This run uses the ASAP7 PDK with modified .lib files. The gates' delay, capacitance and power values were changed, so the results differ from those of the original ASAP7. The other PDK files (.lef, .gds, wire RC) are unchanged.

[config.mk]
export PLATFORM = asap7
export DESIGN_NAME = exec_sequencer_flat
export DESIGN_NICKNAME = d
export VERILOG_FILES = /design/src/rtl/exec_sequencer_if.sv /design/src/rtl/exec_sequencer.sv /design/src/flat_wrapper.sv
export SDC_FILE = /design/constraint.sdc
export NUM_CORES = 1
export LEC_CHECK = 0
export BUFFER_PORTS_ARGS = -buffer_cell BUFx2_ASAP7_75t_R
export CAP_MARGIN = 40
export CELL_PAD_IN_SITES_DETAIL_PLACEMENT = 1
export CELL_PAD_IN_SITES_GLOBAL_PLACEMENT = 2
export CORE_MARGIN = 1.2
export CORE_UTILIZATION = 35
export CORNER = TC
export CTS_BUF_LIST = BUFx2_ASAP7_75t_R BUFx4_ASAP7_75t_R BUFx8_ASAP7_75t_R
export CTS_CLUSTER_DIAMETER = 25
export DETAILED_ROUTE_END_ITERATION = 8
export PLACE_DENSITY = 0.8
export SYNTH_ARGS = -nofsm -noshare
export SYNTH_HDL_FRONTEND = slang
export SYNTH_SLANG_ARGS = --single-unit
export TC_NLDM_LIB_FILES = /design/modified/asap7sc7p5t_AO_RVT_TT_nldm_211120.lib /design/modified/asap7sc7p5t_INVBUF_RVT_TT_nldm_220122.lib /design/modified/asap7sc7p5t_OA_RVT_TT_nldm_211120.lib /design/modified/asap7sc7p5t_SIMPLE_RVT_TT_nldm_211120.lib /design/modified/asap7sc7p5t_SEQ_RVT_TT_nldm_220123.lib
[constraint.sdc]
# times in ps, capacitances in fF
create_clock -name Clk -period 610 [get_ports Clk]
set_clock_uncertainty 10 [all_clocks]
set_input_delay 30.5 -clock Clk [delete_from_list [all_inputs] [get_ports Clk]]
set_output_delay 30.5 -clock Clk [all_outputs]
set_load 1 [all_outputs]
[src/rtl/exec_sequencer_if.sv]
// Handshake and gating bundle between the harness/Ctrl side and the run sequencer.
// The master drives the request and decoded controls; the slave returns gates, status and counters.
interface exec_sequencer_if #(
   parameter int PC_W  = 10,
   parameter int CNT_W = 16
);
   logic             Req;
   logic             DecAck;
   logic             DecLoad;
   logic             DecRegWrEn;
   logic             DecMemWrEn;
   logic             PcInit;
   logic [PC_W-1:0]  PcStartAddr;
   logic             PcEn;
   logic             RegWrEn;
   logic             MemWrEn;
   logic             Busy;
   logic             Done;
   logic             Timeout;
   logic [CNT_W-1:0] CycleCount;
   logic [CNT_W-1:0] InstCount;

   modport master (
      output Req, DecAck, DecLoad, DecRegWrEn, DecMemWrEn,
      input  PcInit, PcStartAddr, PcEn, RegWrEn, MemWrEn,
      input  Busy, Done, Timeout, CycleCount, InstCount
   );

   modport slave (
      input  Req, DecAck, DecLoad, DecRegWrEn, DecMemWrEn,
      output PcInit, PcStartAddr, PcEn, RegWrEn, MemWrEn,
      output Busy, Done, Timeout, CycleCount, InstCount
   );
endinterface

[src/rtl/exec_sequencer.sv]
// Run controller for the 9-bit processor: start/done handshake, PC init, per-cycle gating of
// PC advance and architectural writes, load wait states, watchdog and performance counters.
module exec_sequencer #(
   parameter int          PC_W       = 10,
   parameter int          START_ADDR = 0,
   parameter int          LOAD_LAT   = 1,
   parameter int          CNT_W      = 16,
   parameter int unsigned MAX_CYCLES = 16'hFFF0
) (
   input logic             Clk,
   input logic             Reset,
   exec_sequencer_if.slave bus
);

   typedef enum logic [2:0] {IDLE, INIT, RUN, LWAIT, DONE} state_t;

   localparam bit               HAS_WAIT  = (LOAD_LAT > 0);
   localparam int               WAIT_INIT = HAS_WAIT ? LOAD_LAT - 1 : 0;
   localparam logic [CNT_W-1:0] WD_LAST   = CNT_W'(MAX_CYCLES - 1);

   state_t           state;
   state_t           nxt;
   logic [1:0]       wcnt;
   logic [CNT_W-1:0] cyc;
   logic [CNT_W-1:0] inst;
   logic             tmo;

   logic             pcen;
   logic             rwr;
   logic             mwr;
   logic             retire;
   logic             wload;
   logic             wdec;
   logic             wd;

   function automatic logic [CNT_W-1:0] sat_inc(input logic [CNT_W-1:0] v);
      return (&v) ? v : v + CNT_W'(1);
   endfunction

   // Watchdog fires on the last permitted run cycle; that cycle still executes normally.
   assign wd = (cyc == WD_LAST);

   always_comb begin
      nxt    = state;
      pcen   = 1'b0;
      rwr    = 1'b0;
      mwr    = 1'b0;
      retire = 1'b0;
      wload  = 1'b0;
      wdec   = 1'b0;
      case (state)
         IDLE: begin
            if (bus.Req) nxt = INIT;
         end
         INIT: begin
            nxt = RUN;
         end
         RUN: begin
            if (bus.DecAck) begin
               retire = 1'b1;
               nxt    = DONE;
            end else if (bus.DecLoad && HAS_WAIT) begin
               wload = 1'b1;
               nxt   = LWAIT;
            end else begin
               pcen   = 1'b1;
               rwr    = bus.DecRegWrEn;
               mwr    = bus.DecMemWrEn && !bus.DecLoad;
               retire = 1'b1;
            end
            if (wd) nxt = DONE;
         end
         LWAIT: begin
            // An expiring watchdog lets the pending load complete rather than dropping it.
            if (wcnt == 2'd0 || wd) begin
               pcen   = 1'b1;
               rwr    = 1'b1;
               retire = 1'b1;
               nxt    = wd ? DONE : RUN;
            end else begin
               wdec = 1'b1;
            end
         end
         DONE: begin
            if (!bus.Req) nxt = IDLE;
         end
         default: nxt = IDLE;
      endcase
   end

   always_ff @(posedge Clk or posedge Reset) begin
      if (Reset) begin
         state <= IDLE;
         wcnt  <= 2'd0;
         cyc   <= '0;
         inst  <= '0;
         tmo   <= 1'b0;
      end else begin
         state <= nxt;
         if (wload) begin
            wcnt <= 2'(WAIT_INIT);
         end else if (wdec) begin
            wcnt <= wcnt - 2'd1;
         end
         case (state)
            INIT: begin
               cyc  <= '0;
               inst <= '0;
               tmo  <= 1'b0;
            end
            RUN, LWAIT: begin
               cyc <= sat_inc(cyc);
               if (retire) inst <= sat_inc(inst);
               if (wd) tmo <= 1'b1;
            end
            default: ;
         endcase
      end
   end

   assign bus.PcInit      = (state == INIT);
   assign bus.PcStartAddr = PC_W'(START_ADDR);
   assign bus.PcEn        = pcen;
   assign bus.RegWrEn     = rwr;
   assign bus.MemWrEn     = mwr;
   assign bus.Busy        = (state == INIT) || (state == RUN) || (state == LWAIT);
   assign bus.Done        = (state == DONE);
   assign bus.Timeout     = tmo;
   assign bus.CycleCount  = cyc;
   assign bus.InstCount   = inst;

endmodule

[src/flat_wrapper.sv]
// flat-port wrapper written by rule: the top's interface ports become plain ports
module exec_sequencer_flat 
#(
   parameter int          PC_W       = 10,
   parameter int          START_ADDR = 0,
   parameter int          LOAD_LAT   = 1,
   parameter int          CNT_W      = 16,
   parameter int unsigned MAX_CYCLES = 16'hFFF0
)
  (Clk, Reset, bus_Req, bus_DecAck, bus_DecLoad, bus_DecRegWrEn, bus_DecMemWrEn, bus_PcInit, bus_PcStartAddr, bus_PcEn, bus_RegWrEn, bus_MemWrEn, bus_Busy, bus_Done, bus_Timeout, bus_CycleCount, bus_InstCount);
  exec_sequencer_if #(.PC_W(PC_W), .CNT_W(CNT_W)) bus_i ();
  input logic Clk;
  input logic Reset;
  input wire logic [$bits(bus_i.Req)-1:0] bus_Req;
  input wire logic [$bits(bus_i.DecAck)-1:0] bus_DecAck;
  input wire logic [$bits(bus_i.DecLoad)-1:0] bus_DecLoad;
  input wire logic [$bits(bus_i.DecRegWrEn)-1:0] bus_DecRegWrEn;
  input wire logic [$bits(bus_i.DecMemWrEn)-1:0] bus_DecMemWrEn;
  output wire logic [$bits(bus_i.PcInit)-1:0] bus_PcInit;
  output wire logic [$bits(bus_i.PcStartAddr)-1:0] bus_PcStartAddr;
  output wire logic [$bits(bus_i.PcEn)-1:0] bus_PcEn;
  output wire logic [$bits(bus_i.RegWrEn)-1:0] bus_RegWrEn;
  output wire logic [$bits(bus_i.MemWrEn)-1:0] bus_MemWrEn;
  output wire logic [$bits(bus_i.Busy)-1:0] bus_Busy;
  output wire logic [$bits(bus_i.Done)-1:0] bus_Done;
  output wire logic [$bits(bus_i.Timeout)-1:0] bus_Timeout;
  output wire logic [$bits(bus_i.CycleCount)-1:0] bus_CycleCount;
  output wire logic [$bits(bus_i.InstCount)-1:0] bus_InstCount;
  assign bus_i.Req = bus_Req;
  assign bus_i.DecAck = bus_DecAck;
  assign bus_i.DecLoad = bus_DecLoad;
  assign bus_i.DecRegWrEn = bus_DecRegWrEn;
  assign bus_i.DecMemWrEn = bus_DecMemWrEn;
  assign bus_PcInit = bus_i.PcInit;
  assign bus_PcStartAddr = bus_i.PcStartAddr;
  assign bus_PcEn = bus_i.PcEn;
  assign bus_RegWrEn = bus_i.RegWrEn;
  assign bus_MemWrEn = bus_i.MemWrEn;
  assign bus_Busy = bus_i.Busy;
  assign bus_Done = bus_i.Done;
  assign bus_Timeout = bus_i.Timeout;
  assign bus_CycleCount = bus_i.CycleCount;
  assign bus_InstCount = bus_i.InstCount;
  exec_sequencer #(.PC_W(PC_W), .START_ADDR(START_ADDR), .LOAD_LAT(LOAD_LAT), .CNT_W(CNT_W), .MAX_CYCLES(MAX_CYCLES)) u_core (.Clk(Clk), .Reset(Reset), .bus(bus_i));
endmodule
[asap7_excerpts/config.mk]
# Some lines of asap7/config.mk
# A value set with ?= is a default, which the design's own settings replace.
export DONT_USE_CELLS          = *x1p*_ASAP7* *xp*_ASAP7*
export DONT_USE_CELLS          += SDF* ICG*
export IO_PLACER_H             ?= M4
export IO_PLACER_V             ?= M5
export PLACE_DENSITY ?= 0.60
export MIN_ROUTING_LAYER       ?= M2
export MIN_CLK_ROUTING_LAYER   ?= M4
export MAX_ROUTING_LAYER       ?= M7
[asap7_excerpts/tech.lef]
# Some lines of asap7/lef/asap7_tech_1x_201209.lef
LAYER M2
  TYPE ROUTING ;
  DIRECTION HORIZONTAL ;
  WIDTH 0.018 ;
  PITCH 0.045 0.036 ;
END M2
LAYER M3
  TYPE ROUTING ;
  DIRECTION VERTICAL ;
  PITCH 0.036 ;
  WIDTH 0.018 ;
END M3
LAYER M4
  TYPE ROUTING ;
  DIRECTION HORIZONTAL ;
  PITCH 0.048 ;
  WIDTH 0.024 ;
END M4
LAYER M5
  TYPE ROUTING ;
  DIRECTION VERTICAL ;
  PITCH 0.048 ;
  WIDTH 0.024 ;
END M5
LAYER M6
  TYPE ROUTING ;
  DIRECTION HORIZONTAL ;
  PITCH 0.064 ;
  WIDTH 0.032 ;
END M6
LAYER M7
  TYPE ROUTING ;
  DIRECTION VERTICAL ;
  PITCH 0.064 ;
  WIDTH 0.032 ;
  TYPE ROUTING ;
  DIRECTION VERTICAL ;
END M7
# Some lines of asap7/lef/asap7sc7p5t_28_R_1x_220121a.lef
SITE asap7sc7p5t
  CLASS CORE ;
  SIZE 0.054 BY 0.270 ;
END asap7sc7p5t
[asap7_excerpts/setRC.tcl]
# Some lines of asap7/setRC.tcl
# Resistance in kohm and capacitance in fF, per um of wire. Final timing uses extracted values instead.
set_layer_rc -layer M2 -resistance 4.62311E-02 -capacitance 1.84542E-01
set_layer_rc -layer M3 -resistance 3.63251E-02 -capacitance 1.53955E-01
set_layer_rc -layer M4 -resistance 2.03083E-02 -capacitance 1.89434E-01
set_layer_rc -layer M5 -resistance 1.93005E-02 -capacitance 1.71593E-01
set_layer_rc -layer M6 -resistance 1.18619E-02 -capacitance 1.76146E-01
set_layer_rc -layer M7 -resistance 1.25311E-02 -capacitance 1.47030E-01
set_wire_rc -signal -resistance 3.23151E-02 -capacitance 1.73323E-01
set_wire_rc -clock -resistance 5.13971E-02 -capacitance 1.44549E-01
[asap7_excerpts/modified/cells.lib]
/* modified .lib: these are not the original PDK's values */
/* Excerpt of the modified library that the flow read. Cells: for some kinds of gate, the type with
   the most instances after synthesis of the first run. Some cells of the worst setup path after
   synthesis of the first run are included. Some of that path's arcs have their delay table, with
   only the index points near the path's slews and loads. Where several tables fit an arc's edges,
   the slowest sets its delay; tables that set no delay on this path are left out. Further tables
   are examples, with their first few index points only. Units and nominal conditions, the same in
   each file, are given once. Everything else is left out. */
/* /design/modified/asap7sc7p5t_AO_RVT_TT_nldm_211120.lib (modified) */
library (asap7sc7p5t_AO_RVT_TT_nldm_211120) {
  delay_model : table_lookup;
  capacitive_load_unit (1,ff);
  leakage_power_unit : "1pW";
  time_unit : "1ps";
  voltage_unit : "1V";
  nom_voltage : 0.7;
  lu_table_template (delay_template_7x7_x1) {
    variable_1 : input_net_transition;
    variable_2 : total_output_net_capacitance;
  }
  power_lut_template (power_template_7x7_x1) {
    variable_1 : input_transition_time;
    variable_2 : total_output_net_capacitance;
  }
  cell (AO21x1_ASAP7_75t_R) {
    area : 0.08748;
    leakage_power () {
      value : 135.893;
    }
    pin (Y) {
      direction : output;
      function : "(A1 * A2) + (B)";
      internal_power () {
        related_pin : "B";
        when : "(!A1 * !A2)";
        rise_power (power_template_7x7_x1) {
          index_1 ("5, 10, 20");
          index_2 ("0.72, 1.44, 2.88");
          values ( \
            "0.0697397, 0.0725369, 0.074827", \
            "0.0668693, 0.0695085, 0.0718828", \
            "0.0640568, 0.0662812, 0.0692774" \
          );
        }
      }
    }
    pin (A1) {
      direction : input;
      capacitance : 0.611627;
      rise_capacitance : 0.611627;
      fall_capacitance : 0.602227;
    }
    pin (A2) {
      direction : input;
      capacitance : 0.627022;
      rise_capacitance : 0.627022;
      fall_capacitance : 0.626571;
    }
    pin (B) {
      direction : input;
      capacitance : 0.627811;
      rise_capacitance : 0.620961;
      fall_capacitance : 0.627811;
    }
  }
  cell (AO21x2_ASAP7_75t_R) {
    area : 0.10206;
    pin (Y) {
      direction : output;
      function : "(A1 * A2) + (B)";
      timing () {
        related_pin : "B";
        timing_sense : positive_unate;
        timing_type : combinational;
        when : "(!A1 * A2)";
        cell_rise (delay_template_7x7_x1) {
          index_1 ("5, 10, 20, 40");
          index_2 ("1.44, 2.88, 5.76");
          values ( \
            "13.2879, 16.0747, 21.157", \
            "14.8303, 17.6305, 22.6963", \
            "17.5888, 20.3666, 25.4608", \
            "21.9063, 24.6604, 29.8929" \
          );
        }
      }
    }
    pin (A1) {
      direction : input;
      capacitance : 0.611973;
      rise_capacitance : 0.611973;
      fall_capacitance : 0.603643;
    }
    pin (A2) {
      direction : input;
      capacitance : 0.62898;
      rise_capacitance : 0.62898;
      fall_capacitance : 0.628538;
    }
    pin (B) {
      direction : input;
      capacitance : 0.629691;
      rise_capacitance : 0.621727;
      fall_capacitance : 0.629691;
    }
  }
}
/* /design/modified/asap7sc7p5t_INVBUF_RVT_TT_nldm_220122.lib (modified) */
library (asap7sc7p5t_INVBUF_RVT_TT_nldm_211120) {
  lu_table_template (delay_template_7x7_x1) {
    variable_1 : input_net_transition;
    variable_2 : total_output_net_capacitance;
  }
  power_lut_template (power_template_7x7_x1) {
    variable_1 : input_transition_time;
    variable_2 : total_output_net_capacitance;
  }
  cell (BUFx2_ASAP7_75t_R) {
    area : 0.0729;
    leakage_power () {
      value : 90.0412;
    }
    pin (Y) {
      direction : output;
      function : "A";
    }
    pin (A) {
      direction : input;
      capacitance : 0.523593;
      rise_capacitance : 0.523593;
      fall_capacitance : 0.523545;
    }
  }
  cell (BUFx6f_ASAP7_75t_R) {
    area : 0.1458;
    pin (Y) {
      direction : output;
      function : "A";
      timing () {
        related_pin : "A";
        timing_sense : positive_unate;
        timing_type : combinational;
        cell_rise (delay_template_7x7_x1) {
          index_1 ("20, 40, 80, 160");
          index_2 ("5.76, 11.52, 23.04");
          values ( \
            "23.0175, 27.428, 35.6851", \
            "28.2783, 32.7373, 41.0357", \
            "35.4683, 40.0048, 48.3139", \
            "45.0339, 49.8014, 58.1382" \
          );
        }
      }
    }
    pin (A) {
      direction : input;
      capacitance : 1.17881;
      rise_capacitance : 1.17766;
      fall_capacitance : 1.17881;
    }
  }
  cell (INVx1_ASAP7_75t_R) {
    area : 0.04374;
    leakage_power () {
      value : 53.7167;
    }
    pin (Y) {
      direction : output;
      function : "!A";
      timing () {
        related_pin : "A";
        timing_sense : negative_unate;
        timing_type : combinational;
        cell_rise (delay_template_7x7_x1) {
          index_1 ("5, 10, 20");
          index_2 ("0.72, 1.44, 2.88");
          values ( \
            "4.00615, 5.70792, 9.03379", \
            "5.04563, 6.73722, 10.0415", \
            "6.72406, 8.85579, 12.2755" \
          );
        }
      }
      internal_power () {
        related_pin : "A";
        rise_power (power_template_7x7_x1) {
          index_1 ("5, 10, 20");
          index_2 ("0.72, 1.44");
          values ( \
            "0.115497, 0.118519", \
            "0.110425, 0.113276", \
            "0.108647, 0.110449" \
          );
        }
      }
    }
    pin (A) {
      direction : input;
      capacitance : 0.632327;
      rise_capacitance : 0.632327;
      fall_capacitance : 0.63204;
    }
  }
}
/* /design/modified/asap7sc7p5t_OA_RVT_TT_nldm_211120.lib (modified) */
library (asap7sc7p5t_OA_RVT_TT_nldm_211120) {
  lu_table_template (delay_template_7x7_x1) {
    variable_1 : input_net_transition;
    variable_2 : total_output_net_capacitance;
  }
  cell (OAI21x1_ASAP7_75t_R) {
    area : 0.11664;
    leakage_power () {
      value : 89.6544;
    }
    pin (Y) {
      direction : output;
      function : "(!A1 * !A2) + (!B)";
      timing () {
        related_pin : "B";
        timing_sense : negative_unate;
        timing_type : combinational;
        when : "(!A1 * A2)";
        cell_rise (delay_template_7x7_x1) {
          index_1 ("20, 40");
          index_2 ("2.88, 5.76, 11.52");
          values ( \
            "17.3182, 23.6964, 36.3162", \
            "23.4508, 31.6944, 44.6113" \
          );
        }
      }
    }
    pin (A1) {
      direction : input;
      capacitance : 1.20139;
      rise_capacitance : 1.20139;
      fall_capacitance : 1.18481;
    }
    pin (A2) {
      direction : input;
      capacitance : 1.0287;
      rise_capacitance : 1.0287;
      fall_capacitance : 1.02862;
    }
    pin (B) {
      direction : input;
      capacitance : 1.35075;
      rise_capacitance : 1.34843;
      fall_capacitance : 1.35075;
    }
  }
}
/* /design/modified/asap7sc7p5t_SIMPLE_RVT_TT_nldm_211120.lib (modified) */
library (asap7sc7p5t_SIMPLE_RVT_TT_nldm_211120) {
  lu_table_template (delay_template_7x7_x1) {
    variable_1 : input_net_transition;
    variable_2 : total_output_net_capacitance;
  }
  cell (AND3x1_ASAP7_75t_R) {
    area : 0.08748;
    leakage_power () {
      value : 90.684;
    }
    pin (Y) {
      direction : output;
      function : "(A * B * C)";
      timing () {
        related_pin : "A";
        timing_sense : positive_unate;
        timing_type : combinational;
        cell_rise (delay_template_7x7_x1) {
          index_1 ("5, 10");
          index_2 ("0.72, 1.44");
          values ( \
            "14.6751, 17.2094", \
            "15.5433, 18.1092" \
          );
        }
      }
    }
    pin (A) {
      direction : input;
      capacitance : 0.55437;
      rise_capacitance : 0.553756;
      fall_capacitance : 0.55437;
    }
    pin (B) {
      direction : input;
      capacitance : 0.519834;
      rise_capacitance : 0.519834;
      fall_capacitance : 0.508635;
    }
    pin (C) {
      direction : input;
      capacitance : 0.519153;
      rise_capacitance : 0.519153;
      fall_capacitance : 0.50692;
    }
  }
  cell (NAND2x1_ASAP7_75t_R) {
    area : 0.08748;
    leakage_power () {
      value : 85.7614;
    }
    pin (Y) {
      direction : output;
      function : "(!A) + (!B)";
      timing () {
        related_pin : "A";
        timing_sense : negative_unate;
        timing_type : combinational;
        cell_rise (delay_template_7x7_x1) {
          index_1 ("5, 10");
          index_2 ("0.72, 1.44");
          values ( \
            "7.26397, 9.33891", \
            "8.46475, 10.6078" \
          );
        }
      }
    }
    pin (A) {
      direction : input;
      capacitance : 1.0694;
      rise_capacitance : 1.0694;
      fall_capacitance : 1.03029;
    }
    pin (B) {
      direction : input;
      capacitance : 1.06956;
      rise_capacitance : 1.06795;
      fall_capacitance : 1.06956;
    }
  }
  cell (NOR2x1_ASAP7_75t_R) {
    area : 0.08748;
    leakage_power () {
      value : 53.3408;
    }
    pin (Y) {
      direction : output;
      function : "(!A * !B)";
      timing () {
        related_pin : "A";
        timing_sense : negative_unate;
        timing_type : combinational;
        cell_rise (delay_template_7x7_x1) {
          index_1 ("5, 10, 20");
          index_2 ("0.72, 1.44, 2.88");
          values ( \
            "8.64141, 11.2537, 16.3999", \
            "10.0414, 12.6743, 17.8473", \
            "12.2642, 15.1939, 20.3946" \
          );
        }
      }
    }
    pin (A) {
      direction : input;
      capacitance : 1.20163;
      rise_capacitance : 1.15649;
      fall_capacitance : 1.20163;
    }
    pin (B) {
      direction : input;
      capacitance : 1.22062;
      rise_capacitance : 1.22062;
      fall_capacitance : 1.21765;
    }
  }
  cell (OR3x1_ASAP7_75t_R) {
    area : 0.08748;
    leakage_power () {
      value : 77.0535;
    }
    pin (Y) {
      direction : output;
      function : "(A) + (B) + (C)";
    }
    pin (A) {
      direction : input;
      capacitance : 0.751216;
      rise_capacitance : 0.751216;
      fall_capacitance : 0.748553;
    }
    pin (B) {
      direction : input;
      capacitance : 0.702389;
      rise_capacitance : 0.688014;
      fall_capacitance : 0.702389;
    }
    pin (C) {
      direction : input;
      capacitance : 0.702752;
      rise_capacitance : 0.687036;
      fall_capacitance : 0.702752;
    }
  }
  cell (OR3x2_ASAP7_75t_R) {
    area : 0.10206;
    pin (Y) {
      direction : output;
      function : "(A) + (B) + (C)";
      timing () {
        related_pin : "A";
        timing_sense : positive_unate;
        timing_type : combinational;
        cell_fall (delay_template_7x7_x1) {
          index_1 ("20, 40, 80");
          index_2 ("2.88, 5.76");
          values ( \
            "42.9318, 49.956", \
            "49.3966, 56.4075", \
            "60.1404, 67.3465" \
          );
        }
      }
      timing () {
        related_pin : "C";
        timing_sense : positive_unate;
        timing_type : combinational;
        cell_fall (delay_template_7x7_x1) {
          index_1 ("20, 40");
          index_2 ("2.88, 5.76, 11.52");
          values ( \
            "44.8896, 51.9166, 63.6393", \
            "49.0033, 56.0136, 67.6742" \
          );
        }
      }
    }
    pin (A) {
      direction : input;
      capacitance : 0.751154;
      rise_capacitance : 0.751154;
      fall_capacitance : 0.750211;
    }
    pin (B) {
      direction : input;
      capacitance : 0.699912;
      rise_capacitance : 0.685471;
      fall_capacitance : 0.699912;
    }
    pin (C) {
      direction : input;
      capacitance : 0.737197;
      rise_capacitance : 0.722497;
      fall_capacitance : 0.737197;
    }
  }
  cell (OR5x2_ASAP7_75t_R) {
    area : 0.13122;
    pin (Y) {
      direction : output;
      function : "(A) + (B) + (C) + (D) + (E)";
      timing () {
        related_pin : "D";
        timing_sense : positive_unate;
        timing_type : combinational;
        cell_fall (delay_template_7x7_x1) {
          index_1 ("20, 40, 80");
          index_2 ("1.44, 2.88, 5.76");
          values ( \
            "61.6389, 67.164, 75.7413", \
            "65.3621, 70.8684, 79.5117", \
            "71.7598, 77.3211, 85.969" \
          );
        }
      }
    }
    pin (A) {
      direction : input;
      capacitance : 0.656723;
      rise_capacitance : 0.656723;
      fall_capacitance : 0.654;
    }
    pin (B) {
      direction : input;
      capacitance : 0.596237;
      rise_capacitance : 0.581522;
      fall_capacitance : 0.596237;
    }
    pin (C) {
      direction : input;
      capacitance : 0.593895;
      rise_capacitance : 0.578921;
      fall_capacitance : 0.593895;
    }
    pin (D) {
      direction : input;
      capacitance : 0.595823;
      rise_capacitance : 0.57983;
      fall_capacitance : 0.595823;
    }
    pin (E) {
      direction : input;
      capacitance : 0.642865;
      rise_capacitance : 0.625733;
      fall_capacitance : 0.642865;
    }
  }
  cell (TIEHIx1_ASAP7_75t_R) {
    area : 0.04374;
    leakage_power () {
      value : 0.517331;
    }
    pin (H) {
      direction : output;
      function : "1";
    }
  }
  cell (XNOR2x2_ASAP7_75t_R) {
    area : 0.16038;
    leakage_power () {
      value : 177.403;
    }
    pin (Y) {
      direction : output;
      function : "(A * B) + (!A * !B)";
      timing () {
        related_pin : "A";
        timing_sense : positive_unate;
        timing_type : combinational;
        when : "B";
        cell_rise (delay_template_7x7_x1) {
          index_1 ("5, 10, 20");
          index_2 ("1.44, 2.88");
          values ( \
            "17.6518, 20.6308", \
            "18.5825, 21.5612", \
            "20.3947, 23.3635" \
          );
        }
      }
    }
    pin (A) {
      direction : input;
      capacitance : 0.865663;
      rise_capacitance : 0.86187;
      fall_capacitance : 0.865663;
    }
    pin (B) {
      direction : input;
      capacitance : 0.83691;
      rise_capacitance : 0.83691;
      fall_capacitance : 0.743835;
    }
  }
}
/* /design/modified/asap7sc7p5t_SEQ_RVT_TT_nldm_220123.lib (modified) */
library (asap7sc7p5t_SEQ_RVT_TT_nldm_220123) {
  lu_table_template (delay_template_7x7) {
    variable_1 : input_net_transition;
    variable_2 : total_output_net_capacitance;
  }
  power_lut_template (passive_power_template_7x1) {
    variable_1 : input_transition_time;
  }
  cell (DFFASRHQNx1_ASAP7_75t_R) {
    area : 0.37908;
    leakage_power () {
      value : 366.465;
    }
    pin (QN) {
      direction : output;
      function : "IQN";
      timing () {
        related_pin : "CLK";
        timing_sense : non_unate;
        timing_type : rising_edge;
        cell_fall (delay_template_7x7) {
          index_1 ("5, 10");
          index_2 ("1.44, 2.88");
          values ( \
            "50.5757, 58.478", \
            "52.0764, 59.9825" \
          );
        }
      }
    }
    pin (CLK) {
      direction : input;
      capacitance : 0.393464;
      rise_capacitance : 0.393464;
      fall_capacitance : 0.391932;
      internal_power () {
        when : "(!D * !RESETN * !SETN * !QN)";
        rise_power (passive_power_template_7x1) {
          index_1 ("5, 10, 20");
          values ( \
            "0.170889, 0.169029, 0.165906" \
          );
        }
      }
    }
    pin (D) {
      direction : input;
      capacitance : 0.477427;
      rise_capacitance : 0.477427;
      fall_capacitance : 0.474942;
    }
    pin (RESETN) {
      direction : input;
      capacitance : 0.628821;
      rise_capacitance : 0.628821;
      fall_capacitance : 0.626725;
    }
    pin (SETN) {
      direction : input;
      capacitance : 0.917532;
      rise_capacitance : 0.915654;
      fall_capacitance : 0.917532;
    }
    ff (IQN,IQNN) {
      clear : "!SETN";
      clocked_on : "CLK";
      next_state : "!D";
      preset : "!RESETN";
    }
  }
}
Results with the modified .lib:
After elaboration in Yosys (flattened, before gate mapping)
Index checks and enable logic that the tools add are counted.

word-level totals
  bits in registers = 38
  input port bits = 7
  output and inout port bits = 49
  logic and storage cells = 71

cells by class
  add/subtract/negate cells = 3
  eq/ne operators = 13
  mux-type cells = 34
  reduce and logical (&&, ||, !) cells = 16

operators by type and width
  cell                     count
  $pmux W16 S2             2
  $mux W16                 3
  $add A16 B1 Y16 const B  2
  $reduce_and A16 Y1       2
  $mux W3                  7
  $eq A16 B16 Y1 const B   1
  $mux W1                  15
  $pmux W3 S5              1
  $ne A2 B2 Y1 const B     4
  $pmux W1 S2              4
  $eq A3 B2 Y1 const B     2
  $ne A2 B1 Y1 const B     3
  $mux W2                  2
  $ne A4 B3 Y1 const B     1
  $reduce_and A2 Y1        2
  $reduce_and A4 Y1        1
  $reduce_bool A2 Y1       2
  $eq A3 B1 Y1 const B     1
  $eq A3 B3 Y1 const B     1
  $logic_not A3 Y1         1
  $logic_or A1 B1 Y1       3
  $reduce_and A3 Y1        1
  $logic_not A2 Y1         1
  $reduce_or A2 Y1         1
  3 further kinds          3

Depth between registers and ports, before layout
Gate-level depths: netlist of the first run.

  depth in word-level cells = 6
  depth in mapped cells = 8
  mapped depth without buffers = 6

Least setup slack after synthesis of the first run
No wires, ideal clock.

  kind = register to register
  start point = reg u_core.inst[3] (netlist: u_core.bus.InstCount[3])
  end point = reg u_core.inst[11] (netlist: u_core.bus.InstCount[11])
  arrival time = 325.0 ps
  data required time = 583.9 ps
  slack = 258.9 ps
  stages on the path, launching flop included = 8
  buffers on the path = 1
  period minus slack after synthesis = 351.1 ps
  path through = DFFASRHQNx1 -> OR5x2 -> OR3x2 -> OR3x2 -> OAI21x1 -> BUFx6f -> OA211x2 -> AO21x2

on the way
  cells in the longest elaborated chain, start to end = 4
  elaborated cells on any way between the ends = 7

RTL lines
  what                      RTL line               RTL
  start: declaration        exec_sequencer.sv:25   logic [CNT_W-1:0] inst;
  start signal: assignment  exec_sequencer.sv:113  if (retire) inst <= sat_inc(inst);
  $add A16 B1 Y16           exec_sequencer.sv:37   return (&v) ? v : v + CNT_W'(1);
  $mux W16                  exec_sequencer.sv:37
  $mux W16                  exec_sequencer.sv:113
  $pmux W16 S2              exec_sequencer.sv:105  case (state)

Several ways; a longest one is shown, not always the timed one. The select of a mux whose other input is x is not followed.
A chain may end at the register's enable or synchronous reset.

Worst setup path in the final report of the first run
  start point = reg u_core.inst[3] (netlist: u_core.bus.InstCount[3])
  end point = reg u_core.inst[6] (netlist: u_core.bus.InstCount[6])

The elaborated chain is that of the path after synthesis.

Cells and area after synthesis of the first run, for the excerpt's cell types
cells by type
  library cell      count  area of all instances (um^2)
  INVx1             41     1.793
  DFFASRHQNx1       38     14.405
  AO21x1            26     2.274
  OR3x1             19     1.662
  NOR2x1            16     1.400
  BUFx2             16     1.166
  OAI21x1           12     1.400
  AND3x1            10     0.875
  AO21x2            5      0.510
  NAND2x1           5      0.437
  BUFx6f            2      0.292
  OR3x2             2      0.204
  XNOR2x2           1      0.160
  OR5x2             1      0.131
  TIEHIx1           1      0.044
  other types (17)  77     8.121
  total             272    34.875

Slew, load and delay along the worst setup path after synthesis of the first run
No wires, ideal clock.

launch
  kind = register to register
  launch clock arrival = 0.0 ps

arcs
  library cell  arc        edge in and out  slew at the input (ps)  output load (fF)  cell delay (ps)  output arrival (ps)
  DFFASRHQNx1   CLK to QN  rise to fall     0.0                     2.87              56.9             56.9
  OR5x2         D to Y     fall to fall     33.2                    4.40              74.1             131.1
  OR3x2         A to Y     fall to fall     33.0                    3.83              49.5             180.5
  OR3x2         C to Y     fall to fall     24.2                    3.27              46.7             227.2
  OAI21x1       B to Y     fall to rise     22.3                    5.25              23.4             250.7
  BUFx6f        A to Y     rise to rise     57.5                    6.04              31.6             282.3
  OA211x2       A1 to Y    rise to rise     15.3                    0.62              29.1             311.4
  AO21x2        B to Y     rise to rise     12.2                    0.48              13.6             325.0

at the end point
  arrival time = 325.0 ps
  data required time = 583.9 ps
  slack = 258.9 ps

Results with the modified .lib:
==> reports/qor.yml, run 1 <==
sta:
  setup_viol: 0
  drv_slew: 0
  fin_tns_setup_ps: 0
  min_period_over_period_pct: 68.2
  hold_ws_ps: 10.4
  rsz0062_at_grt: "no"
  finalCriticalPeriod_ps: 416
  slew_headroom_pct: 25.9
  finalHoldViolations: 0
  max_freq_mhz: 2400
  worstMarginPinSlew_ps: 237
grt:
  grt_pass1_wl_um: 1260
  globalRouteTotalUtil_pct: 6.25
  grt_pass1_vias: 2655
  gr-total-overflow: 0
  grt_max_degree: 26
power_and_ir_drop:
  power_w: 0.000232
  cellLeakagePower_nw: 28.1
  ir_worst_vdd_uv: 1410
  p_per_area_mw_per_mm2: 5550
route:
  m2Wirelength_um: 321
  via_per_inst: 6.34
  drt_drc_violations_left: 0
  drt-wirelength-per-cell_um: 1.80
  drt_iter0_markers: 110
  m3_length_um: 365
  dr_total_vias: 2727
  dr.pass1.iters: 3
  drt-total-wl_um: 773
  route.m4.wl_um: 49
  ant_nets: 0
floorplanning:
  rows: 36
  die_h_um: 12.4
  start_util_pct: 36.1
  core_um2: 96.6
  dieArea_um2: 153
  ioPinCount: 56
  die_w_um: 12.4
cells_and_area:
  layout-drive-gt1-share_pct: 31.3
  mostFrequentLayoutCell: "BUFx2"
  syn_to_final_growth_pct: 20.2
  final_cell_mix: "55 x BUFx2, 41 x INVx1, 38 x DFFASRHQNx1, 38 x TIEHIx1, 26 x AO21x1"
  final_nets: 364
  stdcell_area_um2: 41.9
  diodes: 0
  nFillCells: 674
setup_path:
  critPathLaunchType: "flop"
  cpMaxStageDelayCell: "OR5x2"
  required_ps: 641
  crit_path_max_incr_delay_ps: 76
  criticalPathCategory: "reg -> reg"
  cp_common_cell: "OR3x2"
  arrival_ps: 448
  cp_cell_sequence: "OR5x2 -> OR3x2 -> OR3x2 -> OAI21x1 -> OR2x2 -> OA211x2"
  crit_path_end_kind: "flop"
  critPathMaxFanout: 25
yosys:
  yosys_warnings: 1
  synth_compound_area_share_pct: 24.6
  netlist_instances: 272
  synth-async-reset-ratio_pct: 100
  synthSimpleGateAreaFrac_pct: 23.8
  synthXorXnorAreaFrac_pct: 0.460
  synth_comb_area_leader: "compound AO/OA/AOI/OAI gates"
  synth_cell_types: 32
  synth_area_um2: 34.9
  ys_seq_area_share_pct: 41.3
  ys_ff_latch: 38
  synthAdderAreaFrac_pct: 0
  avgSynthCellArea_um2: 0.128
  dominantRegCellSynth: "DFFASRHQNx1"
clock_network:
  clockBufferDepth: 2
  path_clk_slew_ps: 36
  postCtsSetupBuffers: 0
  cts_sinks: 38
  tritoncts: "done"
  clock-root-buffer: "BUFx2"
  cts_max_level: 2
  cts_buffers: 5
  clk_latency_ps: 56
run_status:
  outcome: "finished clean"
place:
  placed_cell_area_um2: 41.0
  hpwl_um: 594
  gp_congestion: 0.516
  place.port_buffers: 45
worst_hold_path:
  hold_path_class: "in -> async"
job:
  cap_violations: 0
-- cell families after synthesis --
kind of cell,Yosys count
XOR/XNOR,1
other,2
flip-flops,38
AND/OR/NAND/NOR,91
buffers and inverters,60
AO/OA/AOI/OAI,80
-- metrics by stage --
stage | setup slack [ps] | cells | utilization, %
after global placement | 199 | 416 | 42.2
after floorplan | 259 | 318 | -
after detailed placement | 195 | 417 | 42.4
after global routing | 180 | 430 | 43.4
final | 194 | 430 | 43.4
after CTS | 193 | 430 | 43.4
-- area by class of cell --
cell class,instances,area (µm²),area share [%]
multi-input cells,172,17.0,40.7
flip-flops and latches,38,14.4,34.4
repair buffers,51,3.91,9.32
well taps,72,2.10,5.01
tie cells,48,2.10,5.01
inverters,41,1.79,4.28
clock buffers,5,0.365,0.870
clock inverters,3,0.190,0.452
-- power by group --
part | total, W | internal (W) | leakage, nW | switching (W)
Combinational | 0.000141 | 0.0000502 | 20.7 | 0.0000911
Sequential | 0.0000573 | 0.0000399 | 7.01 | 0.0000174
Clock | 0.0000337 | 0.0000101 | 0.413 | 0.0000237
Total | 0.000232 | 0.000100 | 28.1 | 0.000132
-- layer usage --
metal / GRT usage [%] / up-vias / share of wire (%)
M1: - / 1052 / -
M2: 14.2 / 1525 / 42
M3: 12.2 / 114 / 47
M4: 1.99 / 36 / 6.3
M5: 2.22 / 0 / 4.8
M6: 0 / 0 / 0
M7: 0 / - / 0
-- state kept, by name, indices dropped and copies added (netlist names) --
register,flops
u_core.bus.InstCount,16
u_core.state,3
u_core.wcnt,2
u_core.bus.Timeout,1
u_core.bus.CycleCount,16
-- path summary, 6_finish.rpt --
kind | from | endpoint | slack (ps) | depth (start not counted)
max | u_core.bus.InstCount[3]$_DFFE_PP0P_ | u_core.bus.InstCount[6]$_DFFE_PP0P_ | 194 | 6
min | Reset | u_core.bus.CycleCount[10]$_DFFE_PP0P_ | 10 | 4
max reg2reg | u_core.bus.InstCount[3]$_DFFE_PP0P_ | u_core.bus.InstCount[6]$_DFFE_PP0P_ | 194 | 6
min reg2reg | u_core.wcnt[1]$_DFFE_PP0P_ | u_core.wcnt[1]$_DFFE_PP0P_ | 37 | 1
max in group asynchronous | Reset | u_core.bus.InstCount[3]$_DFFE_PP0P_ | 516 | 5
min in group Clk | bus_DecLoad | u_core.wcnt[0]$_DFFE_PP0P_ | 17 | 4
-- what timing repair did --
action	in CTS	in global routing
endpoints found under the hold margin	15	0
gates resized for setup	0	0
hold buffers	5	0
-- worst max-delay path, delay by kind of cell (launching register included) --
kind | cells | cell delay, ps
DFF | 1 | 67
AOI/OAI and AO/OA | 2 | 89
and+or+nand+nor | 4 | 230
-- synthesized netlist by cell type, types with 6 or more instances --
| cell | count | area share [%] |
|---|---|---|
| AO32x1 | 11 | 3.7 |
| AO21x1 | 26 | 6.5 |
| AND3x1 | 10 | 2.5 |
| AND2x2 | 9 | 2.3 |
| OAI21x1 | 12 | 4.0 |
| DFFASRHQNx1 | 38 | 41 |
| NOR2x1 | 16 | 4.0 |
| INVx1 | 41 | 5.1 |
| AOI21x1 | 6 | 2.0 |
| OR4x1 | 7 | 2.0 |
| BUFx2 | 16 | 3.3 |
| OA211x2 | 11 | 3.7 |
| OR3x1 | 19 | 4.8 |
| OR2x2 | 17 | 4.3 |
Note: power is estimated with default switching activity, not from simulation.
==> inputs of run 2 (changes only) <==
clock period = 385 ps   (was 610 ps; I/O delays follow)
Results with the modified .lib:
==> run 2 against run 1 <==
Against the previous run: clock power up 84%; total power up 70%; critical path type unchanged; largest power group unchanged; utilization up 1.0 points; critical path depth up 1; via count up 3.3%; register-to-register slack worse by 180 ps; largest cell class unchanged; cell count up 2.1%; global-route usage up 0.26 points; first-iteration DRC count down 37%.
==> reports/qor.yml, run 2 (synthesis gave the netlist of run 1 again) <==
cells_and_area:
  syn_to_final_growth_pct: 23.0
  final_util_pct: 44.4
  mostFrequentLayoutCell: "BUFx2"
  nFillCells: 686
  final_nets: 373
  layout-drive-gt1-share_pct: 33.0
  diodes: 0
  final_cell_mix: "58 x BUFx2, 41 x INVx1, 38 x DFFASRHQNx1, 38 x TIEHIx1, 26 x AO21x1"
  stdcell_area_um2: 42.9
grt:
  grt_max_degree: 30
  globalRouteTotalUtil_pct: 6.51
  grt_pass1_vias: 2747
  gr-total-overflow: 0
  grt_pass1_wl_um: 1310
sta:
  drv_slew: 0
  max_freq_mhz: 2690
  setup_viol: 0
  slew_headroom_pct: 56.9
  finalHoldViolations: 0
  rsz0062_at_grt: "no"
  finalCriticalPeriod_ps: 372
  worstMarginPinSlew_ps: 138
  fin_tns_setup_ps: 0
  min_period_over_period_pct: 96.7
clock_network:
  clk_latency_ps: 55
  cts_sinks: 38
  tritoncts: "done"
  clock-root-buffer: "BUFx2"
  cts_buffers: 5
  path_clk_slew_ps: 37
  cts_max_level: 2
  clockBufferDepth: 2
floorplanning:
  core_um2: 96.6
  rows: 36
  dieArea_um2: 153
  start_util_pct: 36.1
  ioPinCount: 56
  die_w_um: 12.4
  die_h_um: 12.4
setup_path:
  crit_path_start: "u_core.bus.InstCount[2]$_DFFE_PP0P_"
  cp_common_cell: "OR3x2"
  criticalPathCategory: "reg -> reg"
  arrival_ps: 402
  critPathMaxFanout: 25
  crit_path_max_incr_delay_ps: 74
  crit_path_end_kind: "flop"
  r2r_slack_ps: 13
  critPathLaunchType: "flop"
  required_ps: 414
  r2r_cells: 7
  cp_cell_sequence: "OR5x2 -> OR3x2 -> OR3x2 -> OAI21x1 -> BUFx6f -> OA211x2 -> AO21x2"
  reg2reg_to: "u_core.bus.InstCount[14]$_DFFE_PP0P_"
  cpMaxStageDelayCell: "OR5x2"
  r2r_start: "u_core.bus.InstCount[2]$_DFFE_PP0P_"
  critPathCapture: "u_core.bus.InstCount[14]$_DFFE_PP0P_"
route:
  ant_nets: 0
  drt_iter0_markers: 69
  dr.pass1.iters: 4
  drt-wirelength-per-cell_um: 1.82
  via_per_inst: 6.42
  drt-total-wl_um: 797
  dr_total_vias: 2818
  drt_drc_violations_left: 0
job:
  cap_violations: 0
place:
  place.port_buffers: 45
  placed_cell_area_um2: 41.5
  hpwl_um: 591
  gp_congestion: 0.516
power_and_ir_drop:
  p_per_area_mw_per_mm2: 9200
  internal_power_w: 0.000181
  clkPwrFrac_pct: 15.7
  p_sw_share_pct: 54.0
  switchingPower_w: 0.000213
  cellLeakagePower_nw: 29.2
  ir_worst_vdd_uv: 2940
  pwr-share-seq_pct: 22.5
  power.share.combinational_pct: 61.8
worst_hold_path:
  hold_path_class: "in -> async"
run_status:
  outcome: "finished clean"
[run 2: cell types whose count changed in the layout (fill, tap and decap cells not counted)]
cell / delta
BUFx12f: -1
BUFx16f: +1
BUFx2: +3
BUFx3: +6
BUFx6f: +1
BUFx8: +1
INVx2: -1
INVx3: -1
[run 2: what timing repair did]
action	4_1_cts	5_1_grt
hold buffers	7	0
setup buffers	0	2
resized for setup	0	0
endpoints found under the hold margin	29	0
setup endpoints to repair	0	2
[run 2: cell type report]
| type | count | area [µm²] | area share [%] |
|---|---|---|---|
| multi-input cells | 172 | 17.0 | 39.7 |
| flip-flops and latches | 38 | 14.4 | 33.6 |
| repair buffers | 60 | 4.78 | 11.1 |
| well taps | 72 | 2.10 | 4.89 |
| tie cells | 48 | 2.10 | 4.89 |
| inverters | 41 | 1.79 | 4.18 |
| clock buffers | 7 | 0.612 | 1.43 |
| clock inverters | 1 | 0.0583 | 0.136 |
[run 2: power by group through the flow]
stage	Clock [W]	Combinational (W)	Sequential (W)
finish	0.0000620	0.000244	0.0000887
global route	0.0000662	0.000260	0.0000907
CTS	0.0000633	0.000241	0.0000898
detailed placement	0	0.000239	0.0000914
global placement	0	0.000237	0.0000910
floorplan	0	0.000207	0.0000821
[run 2: worst min path at each step]
stage                 from                                    end  slack [ps]
5_1_grt        bus_DecLoad             u_core.wcnt[0]$_DFFE_PP0P_           5
6_report             Reset  u_core.bus.CycleCount[11]$_DFFE_PP0P_           7
3_3_place_gp   bus_DecLoad             u_core.wcnt[1]$_DFFE_PP0P_          36
3_5_place_dp         Reset   u_core.bus.CycleCount[9]$_DFFE_PP0P_          24
2_1_floorplan  bus_DecLoad             u_core.wcnt[1]$_DFFE_PP0P_          11
4_1_cts        bus_DecLoad             u_core.wcnt[0]$_DFFE_PP0P_           6
[run 2: worst max-delay path, delay by kind of cell (launching register included)]
| family | cells | cell delay [ps] |
|---|---|---|
| flip-flops | 1 | 63 |
| AO/OA/AOI/OAI | 3 | 67 |
| buffers and inverters | 1 | 35 |
| AND/OR/NAND/NOR | 3 | 177 |
[run 2: per-layer routing]
metal	global-route usage, %	routed length, µm	up-vias
M1	-	-	1070
M5	1.81	31	0
M6	0	0	0
M7	0	0	-
M4	1.97	52	37
M3	13.1	384	121
M2	14.9	328	1590
[run 2: metrics by stage]
step | std cells | hold slack, ps | worst slack (ps) | power [W]
3_3_place_gp | 421 | 35.8 | 16.7 | 0.000328
2_1_floorplan | 318 | 10.8 | 33.9 | 0.000289
3_5_place_dp | 422 | 24.4 | 9.84 | 0.000331
4_1_cts | 437 | 5.78 | 9.12 | 0.000394
6_report | 439 | 7.20 | 12.8 | 0.000395
5_1_grt | 439 | 5.07 | 0.776 | 0.000416
==> inputs of run 3 (changes only) <==
clock period = 395 ps   (was 385 ps; I/O delays follow)
Results with the modified .lib:
==> run 3 against run 2 <==
Against the previous run: critical path depth unchanged; cell area down 0.71%; sequential share of layout area up 0.24 points; worst setup slack better by 4.1 ps; die area unchanged; cell count down 0.68%; sequential power down 2%; clock power down 2%; combinational power down 5%; utilization down 0.32 points; routed wire length down 0.75%; via count down 0.14%.
==> reports/qor.yml, run 3 (synthesis gave the netlist of run 1 again) <==
run_status:
  outcome: "finished clean"
floorplanning:
  start_util_pct: 36.1
  rows: 36
  ioPinCount: 56
  core_um2: 96.6
  die_h_um: 12.4
  dieArea_um2: 153
  die_w_um: 12.4
route:
  via_per_inst: 6.45
  drt-wirelength-per-cell_um: 1.81
  dr_total_vias: 2814
  drt_iter0_markers: 62
  dr.pass1.iters: 4
  ant_nets: 0
  drt-total-wl_um: 791
  drt_drc_violations_left: 0
sta:
  drv_slew: 0
  finalHoldViolations: 0
  fin_tns_setup_ps: 0
  min_period_over_period_pct: 95.7
  setup_viol: 0
  worstMarginPinSlew_ps: 143
  max_freq_mhz: 2640
  rsz0062_at_grt: "no"
  slew_headroom_pct: 55.3
  finalCriticalPeriod_ps: 378
  worst_slack_ps: 16.9
grt:
  grt_max_degree: 26
  gr-total-overflow: 0
  grt_pass1_vias: 2664
  grt_pass1_wl_um: 1290
  globalRouteTotalUtil_pct: 6.49
setup_path:
  required_ps: 427
  r2r_slack_ps: 17
  criticalPathCategory: "reg -> reg"
  cp_common_cell: "OR3x2"
  critPathLaunchType: "flop"
  critPathMaxFanout: 25
  crit_path_end_kind: "flop"
  cp_cell_sequence: "OR5x2 -> OR3x2 -> OR3x2 -> OAI21x1 -> BUFx6f -> OR2x2 -> OA211x2"
  cpMaxStageDelayCell: "OR5x2"
  crit_path_max_incr_delay_ps: 76
  r2r_cells: 7
  arrival_ps: 410
place:
  place.port_buffers: 45
  pre_cts_ws_ps: 20.8
  hpwl_um: 596
  gp_congestion: 0.523
clock_network:
  clk_latency_ps: 56
  postCtsSetupBuffers: 0
  cts_buffers: 5
  tritoncts: "done"
  cts_sinks: 38
  clockBufferDepth: 2
  cts_max_level: 2
  path_clk_slew_ps: 35
  clock-root-buffer: "BUFx2"
cells_and_area:
  syn_to_final_growth_pct: 22.1
  final_nets: 370
  final_cell_mix: "56 x BUFx2, 41 x INVx1, 38 x DFFASRHQNx1, 38 x TIEHIx1, 26 x AO21x1"
  final_util_pct: 44.1
  layout-drive-gt1-share_pct: 32.4
  diodes: 0
  mostFrequentLayoutCell: "BUFx2"
  nFillCells: 683
job:
  cap_violations: 0
worst_hold_path:
  whs_path_depth: 4
  hold_path_class: "in -> reg"
power_and_ir_drop:
  ir_worst_vdd_uv: 2900
  p_per_area_mw_per_mm2: 8940
  cellLeakagePower_nw: 28.9
-- run 3: changes by cell type in the layout (fill, tap and decap cells not counted) --
| cell | before | now |
|---|---|---|
| BUFx2 | 58 | 56 |
| BUFx3 | 6 | 4 |
| BUFx12f | 0 | 1 |
| BUFx16f | 1 | 0 |
| INVx3 | 0 | 1 |
-- run 3: worst max-delay path: cells and delay by family (launching register included) --
kind / cells / cell delay, ps
AO/OA/AOI/OAI: 2 / 41
buffers and inverters: 1 / 35
flip-flops: 1 / 68
AND/OR/NAND/NOR: 4 / 206
-- run 3: per-stage QoR --
| step | instance area, µm² | hold WS, ps | std cells | total power [W] |
|---|---|---|---|---|
| final | 42.6 | 3.56 | 436 | 0.000381 |
| after floorplan | 36.9 | 11.3 | 318 | 0.000282 |
| after global placement | 41.2 | 36.6 | 421 | 0.000320 |
| after global routing | 42.6 | 1.12 | 436 | 0.000402 |
| after detailed placement | 41.5 | 36.2 | 422 | 0.000322 |
| after CTS | 42.6 | 3.53 | 436 | 0.000383 |
-- run 3: path summary, 6_finish.rpt --
| path | startpoint | endpoint |
|---|---|---|
| worst min register to register | u_core.bus.InstCount[15]$_DFFE_PP0P_ | u_core.bus.InstCount[15]$_DFFE_PP0P_ |
| worst max register to register | u_core.bus.InstCount[3]$_DFFE_PP0P_ | u_core.bus.InstCount[6]$_DFFE_PP0P_ |
| min in group asynchronous | Reset | u_core.bus.InstCount[12]$_DFFE_PP0P_ |
| worst min-delay path | bus_DecLoad | u_core.wcnt[0]$_DFFE_PP0P_ |
| worst max-delay path | u_core.bus.InstCount[3]$_DFFE_PP0P_ | u_core.bus.InstCount[6]$_DFFE_PP0P_ |
| max in group asynchronous | Reset | u_core.wcnt[1]$_DFFE_PP0P_ |
-- run 3: cell type report --
cell class	count	area, µm²	area share (%)
repair buffers	57	4.48	10.5
flip-flops and latches	38	14.4	33.8
clock buffers	6	0.539	1.27
inverters	41	1.79	4.21
multi-input cells	172	17.0	40.0
well taps	72	2.10	4.93
clock inverters	2	0.131	0.308
tie cells	48	2.10	4.93
-- run 3: per-layer routing --
layer	routed length, µm	part of all wire [%]	global-route usage (%)
M2	314	40	14.4
M3	385	49	12.9
M4	57	7.2	2.44
M5	33	4.2	2.00
M6	0	0	0
M7	0	0	0
-- run 3: power by group --
part | switching (W) | total, W | internal [W]
Clock | 0.0000370 | 0.0000606 | 0.0000236
Combinational | 0.000147 | 0.000233 | 0.0000863
Sequential | 0.0000253 | 0.0000870 | 0.0000617
Total | 0.000209 | 0.000381 | 0.000172
-- run 3: repair_timing --
action                    CTS  global route
hold buffers                6             0
gates resized for setup     0             0
hold endpoints to repair   20             0
